### config.mk
export PLATFORM = ihp-sg13g2
export DESIGN_NAME = tick_counter
export DESIGN_NICKNAME = d
export VERILOG_FILES = /design/src/rtl/tick_counter_pkg.sv /design/src/rtl/tick_counter_tick_qualify.sv /design/src/rtl/tick_counter.sv
export SDC_FILE = /design/constraint.sdc
export NUM_CORES = 1
export LEC_CHECK = 0
export BUFFER_PORTS_ARGS = -buffer_cell sg13g2_buf_2
export CAP_MARGIN = 0
export CORE_UTILIZATION = 49
export CTS_BUF_LIST = sg13g2_buf_16
export DETAILED_ROUTE_END_ITERATION = 12
export HOLD_SLACK_MARGIN = 0.08
export PLACE_DENSITY = 0.78
export SKIP_CTS_REPAIR_TIMING = 1
export SYNTH_ARGS = -nofsm -noshare
export SYNTH_HDL_FRONTEND = slang
export SYNTH_SLANG_ARGS = --single-unit
export TNS_END_PERCENT = 5
### constraint.sdc
create_clock -name clk -period 1.2 [get_ports clk]
set_input_delay 0.12 -clock clk [delete_from_list [all_inputs] [get_ports clk]]
set_output_delay 0.12 -clock clk [all_outputs]
set_load 0.1 [all_outputs]
### src/rtl/tick_counter_pkg.sv
// tick_counter_pkg: shared types and defaults for the tick_counter block.
// Build option: define TICK_EDGE_EN to count rising edges of tick instead of
// every high cycle.
package tick_counter_pkg;

    // Counter control states.
    typedef enum logic [1:0] {
        IDLE = 2'd0,
        RUN  = 2'd1,
        DONE = 2'd2
    } tc_state_t;

    // Default counter width.
    localparam int DEFAULT_WIDTH = 8;

endpackage : tick_counter_pkg

### src/rtl/tick_counter_tick_qualify.sv
// tick_qualify: turns the raw tick input into the count enable.
// Build option TICK_EDGE_EN: when defined, only a rising edge of tick qualifies
// (tick high while last cycle's tick was low); the edge is decoded from the
// live input so it adds no latency. When undefined, every high cycle
// qualifies and no history register exists.
module tick_qualify (
    input  logic clk,
    input  logic reset,
    input  logic tick,
    output logic qual
);

`ifdef TICK_EDGE_EN
    logic tick_prev;

    // Remember last cycle's tick level for edge detection.
    always_ff @(posedge clk) begin
        if (!reset) begin
            tick_prev <= 1'b0;
        end else begin
            tick_prev <= tick;
        end
    end

    assign qual = tick & ~tick_prev;
`else
    // Level mode has no state; clock and reset are intentionally unused here.
    logic unused_level_mode;
    assign unused_level_mode = clk ^ reset;

    assign qual = tick;
`endif

endmodule : tick_qualify

### src/rtl/tick_counter.sv
// tick_counter: programmable modulo up/down counter fed by the divide-by-3
// enable stream. IDLE/RUN/DONE control FSM, parallel load with clamp to max,
// synchronous clear, free-running or one-shot wrap.
// Build option TICK_EDGE_EN selects edge-qualified ticks (see tick_qualify).
//
// Priority, highest first: reset > clear > load > tick.
// count and tc are flops; running/done/dbg_state decode the state flop only,
// so no input reaches an output combinationally.
module tick_counter
    import tick_counter_pkg::*;
#(
    parameter int WIDTH = DEFAULT_WIDTH
) (
    input  logic             clk,
    input  logic             reset,
    input  logic             tick,
    input  logic             start,
    input  logic             clear,
    input  logic             one_shot,
    input  logic             dir,
    input  logic             load,
    input  logic [WIDTH-1:0] load_val,
    input  logic [WIDTH-1:0] max,
    output logic [WIDTH-1:0] count,
    output logic             tc,
    output logic             running,
    output logic             done,
    output tc_state_t        dbg_state
);

    localparam logic [WIDTH-1:0] ZERO = '0;
    localparam logic [WIDTH-1:0] ONE  = WIDTH'(1);

    tc_state_t        state_q;
    tc_state_t        state_d;
    logic [WIDTH-1:0] count_q;
    logic [WIDTH-1:0] count_d;
    logic             tc_q;
    logic             tc_d;
    logic             qual_tick;
    logic             count_en;
    logic             wrap;

    tick_qualify u_qualify (
        .clk   (clk),
        .reset (reset),
        .tick  (tick),
        .qual  (qual_tick)
    );

    // A tick only advances the counter in RUN and only if load/clear are idle.
    assign count_en = (state_q == RUN) && qual_tick && !clear && !load;

    // Wrap condition for the current direction; max may change between ticks.
    assign wrap = dir ? (count_q >= max) : (count_q == ZERO);

    // Counter datapath: next count and terminal-count pulse.
    always_comb begin
        count_d = count_q;
        tc_d    = 1'b0;
        if (clear) begin
            count_d = ZERO;
        end else if (load) begin
            count_d = (load_val > max) ? max : load_val;
        end else if (count_en) begin
            tc_d = wrap;
            if (dir) begin
                count_d = wrap ? ZERO : count_q + ONE;
            end else begin
                count_d = wrap ? max : count_q - ONE;
            end
        end
    end

    // Count and tc registers.
    always_ff @(posedge clk) begin
        if (!reset) begin
            count_q <= ZERO;
            tc_q    <= 1'b0;
        end else begin
            count_q <= count_d;
            tc_q    <= tc_d;
        end
    end

    // FSM state register.
    always_ff @(posedge clk) begin
        if (!reset) begin
            state_q <= IDLE;
        end else begin
            state_q <= state_d;
        end
    end

    // FSM next-state logic; clear overrides everything including start.
    always_comb begin
        state_d = state_q;
        if (clear) begin
            state_d = IDLE;
        end else begin
            case (state_q)
                IDLE:    if (start) state_d = RUN;
                RUN:     if (count_en && wrap && one_shot) state_d = DONE;
                DONE:    state_d = DONE;
                default: state_d = IDLE;
            endcase
        end
    end

    // FSM output decode, driven from the state flop only.
    always_comb begin
        running   = (state_q == RUN);
        done      = (state_q == DONE);
        dbg_state = state_q;
    end

    assign count = count_q;
    assign tc    = tc_q;

endmodule : tick_counter

==> results_dict.tcl <==
set metrics [dict create \
    status "finished, violations left" \
    violations "negative setup slack" \
    synth_warnings 1 \
    cap_viol_max_count 0 \
    maxClockFrequency_ghz 0.8106 \
    cp.arrival_ns 1.23 \
    endpoint_kind "register" \
    grt_max_degree 9 \
    hold_violations 0 \
    setup.worst_path.class "reg2reg" \
    cts_root_buffer "buf_16" \
    yosysSeqAreaShare 0.2504 \
    cts_sinks 11 \
    rsz0062_at_grt "true" \
    worstSetupStartpointType "register" \
    cts_tree "done" \
    worst-path-max-fanout 5 \
    wl_per_cell_um 21.46 \
    setup_slack_ns -0.03372 \
    ir_drop_mv 6.835 \
    placedCellCount 248 \
    fp.dieH_um 101.3 \
    syn2layout_area_growth_pct 40.22 \
    utilization 0.7140 \
    synth_top_area_frac 0.2504 \
    die-area_mm2 0.01026 \
    gp_congestion 0.5259 \
    routed_wl_um 5514 \
    fin_skew_ns 0.0002765 \
    layoutNonFillerInstCount 257 \
    avgSynthCellArea_um2 12.81 \
    grt_overflow 0 \
    num_antenna_cells 0 \
    coreArea_mm2 0.004226 \
    nets 282 \
    setup_viol 7 \
    yosysTopAreaCell "dfrbpq_1" \
    fin_crit_ns 1.234 \
    first_pass_iters 4 \
    crit_required_ns 1.20 \
    slew_violations 0 \
    fill_cells 208 \
    synth_area_mm2 0.002152 \
    drive_gt1_frac 0.2724 \
    antenna_left 0 \
    dp_hpwl_um 4559 \
    via_per_inst 5.837 \
    power_mw 1.364 \
    fin_tns_setup_ns -0.1462 \
    ys_ff_latch 11 \
    synth_cells 168 \
    tap_cells 0 \
    clkTransAtPathRegs_ns 0.02 \
    fin_crit_sh 1.028 \
    hold_class "in2reg" \
    synth_cell_type_count 30 \
    grt_pass1_wl_um 8560 \
    p_leak_nw 96.15 \
    grt_pass1_vias 1396 \
    htree_levels 1 \
    vias 1500 \
    power.density_mw_per_mm2 451.9 \
    drc 0 \
    cts_buffers 3 \
    start_util 0.5092 \
    tightest_slew_ns 0.2169 \
    slew_headroom 0.9135 \
    row_count 17 \
    synth.top_cells.by_area "dfrbpq_1 25%, a221oi_1 7.4%, nand2b_1 6.7%" \
    antenna_found_initial 0 \
    cts_buffer_depth 2 \
    pin_count 37 \
    drtIter0Drc 104 \
    grt_use_total 0.07382 \
    drv_fanout 0 \
    final_common_cell "buf_2" \
    die_w_um 101.3 \
    clk_latency_ns 0.12 \
    io_buffers 36 \
    most-common-layout-cells "41 x buf_2, 38 x buf_1, 16 x nand2b_1, 16 x inv_1, 16 x o21ai_1" \
]
## sequential cells by signal, summed over array words and instances (netlist names)
| signal | flops |
|---|---|
| count | 8 |
| dbg_state | 2 |
| tc | 1 |
## worst max-delay path: stages (launching register included)
cell      delay, ns
dfrbpq_2       0.21
nor4_2         0.17
nand2_2        0.09
or2_1          0.13
or3_1          0.15
nor2b_2        0.12
buf_2          0.12
a21oi_2        0.07
o21ai_1        0.06
## final cells by class
type	instances	area (um2)	share of cell area
clock inverter	1	5.443	0.001804
timing repair buffer	81	685.8	0.2273
inverter	16	88.91	0.02946
tie	11	79.83	0.02646
sequential	11	551.6	0.1828
clock buffer	3	136.1	0.04510
multi-input combinational	134	1470	0.4871
## where the power goes
part / internal (mW) / total [mW] / switching [mW]
Combinational: 0.157 / 0.353 / 0.197
Clock: 0.366 / 0.483 / 0.117
Sequential: 0.517 / 0.527 / 0.0107
Total: 1.04 / 1.36 / 0.324
## final timing paths
kind                                    from  cells past startpoint  slack [ns]           end
worst max-delay path                count[0]                      8       -0.03      count[4]
worst min-delay path                one_shot                      3        0.20  dbg_state[1]
worst max register to register      count[0]                      8       -0.03      count[4]
worst min register to register  dbg_state[1]                      2        0.34  dbg_state[1]
## through the flow
stage	hold slack, ns	instance area [um2]	setup WS [ns]
after floorplan	0.2455	2248	-0.2953
after global placement	0.3245	2791	-0.09022
after detailed placement	0.3389	2791	-0.08407
after CTS	0.2013	2932	-0.09914
after global routing	0.2113	3017	-0.1330
final	0.2034	3017	-0.03372
## kinds of logic after synthesis
group	after synthesis	share of synthesized area
xor gates and xnor gates	8	0.05397
DFF	11	0.2504
other	1	0.003373
AOI/OAI and AO/OA	48	0.2360
and+or+nand+nor	71	0.3103
muxes	7	0.06324
buffers and inverters	22	0.08264
## routing by layer
metal	vias up	wire (um)	global-route usage
Metal2	649	2935	0.2051
Metal1	774	-	-
Metal4	0	424	0.008979
Metal5	-	0	0
Metal3	77	2154	0.09782
## synth_stat cells
cell	instances
nor2b_1	11
nand4_1	2
nand3b_1	1
buf_4	2
or3_1	4
nand2b_1	16
nand2_1	9
xnor2_1	7
nor2_1	6
nand3_1	2
or2_1	2
mux2_1	2
inv_1	16
a21oi_1	15
xor2_1	1
and4_1	1
a22oi_1	5
mux2_2	5
a21o_1	1
buf_1	2
dfrbpq_1	11
nor4_2	1
tiehi	1
nor3_1	7
and3_1	2
o21ai_1	16
a221oi_1	11
and2_1	6
nor2b_2	1
buf_8	2
(Power assumes the default switching activity.)
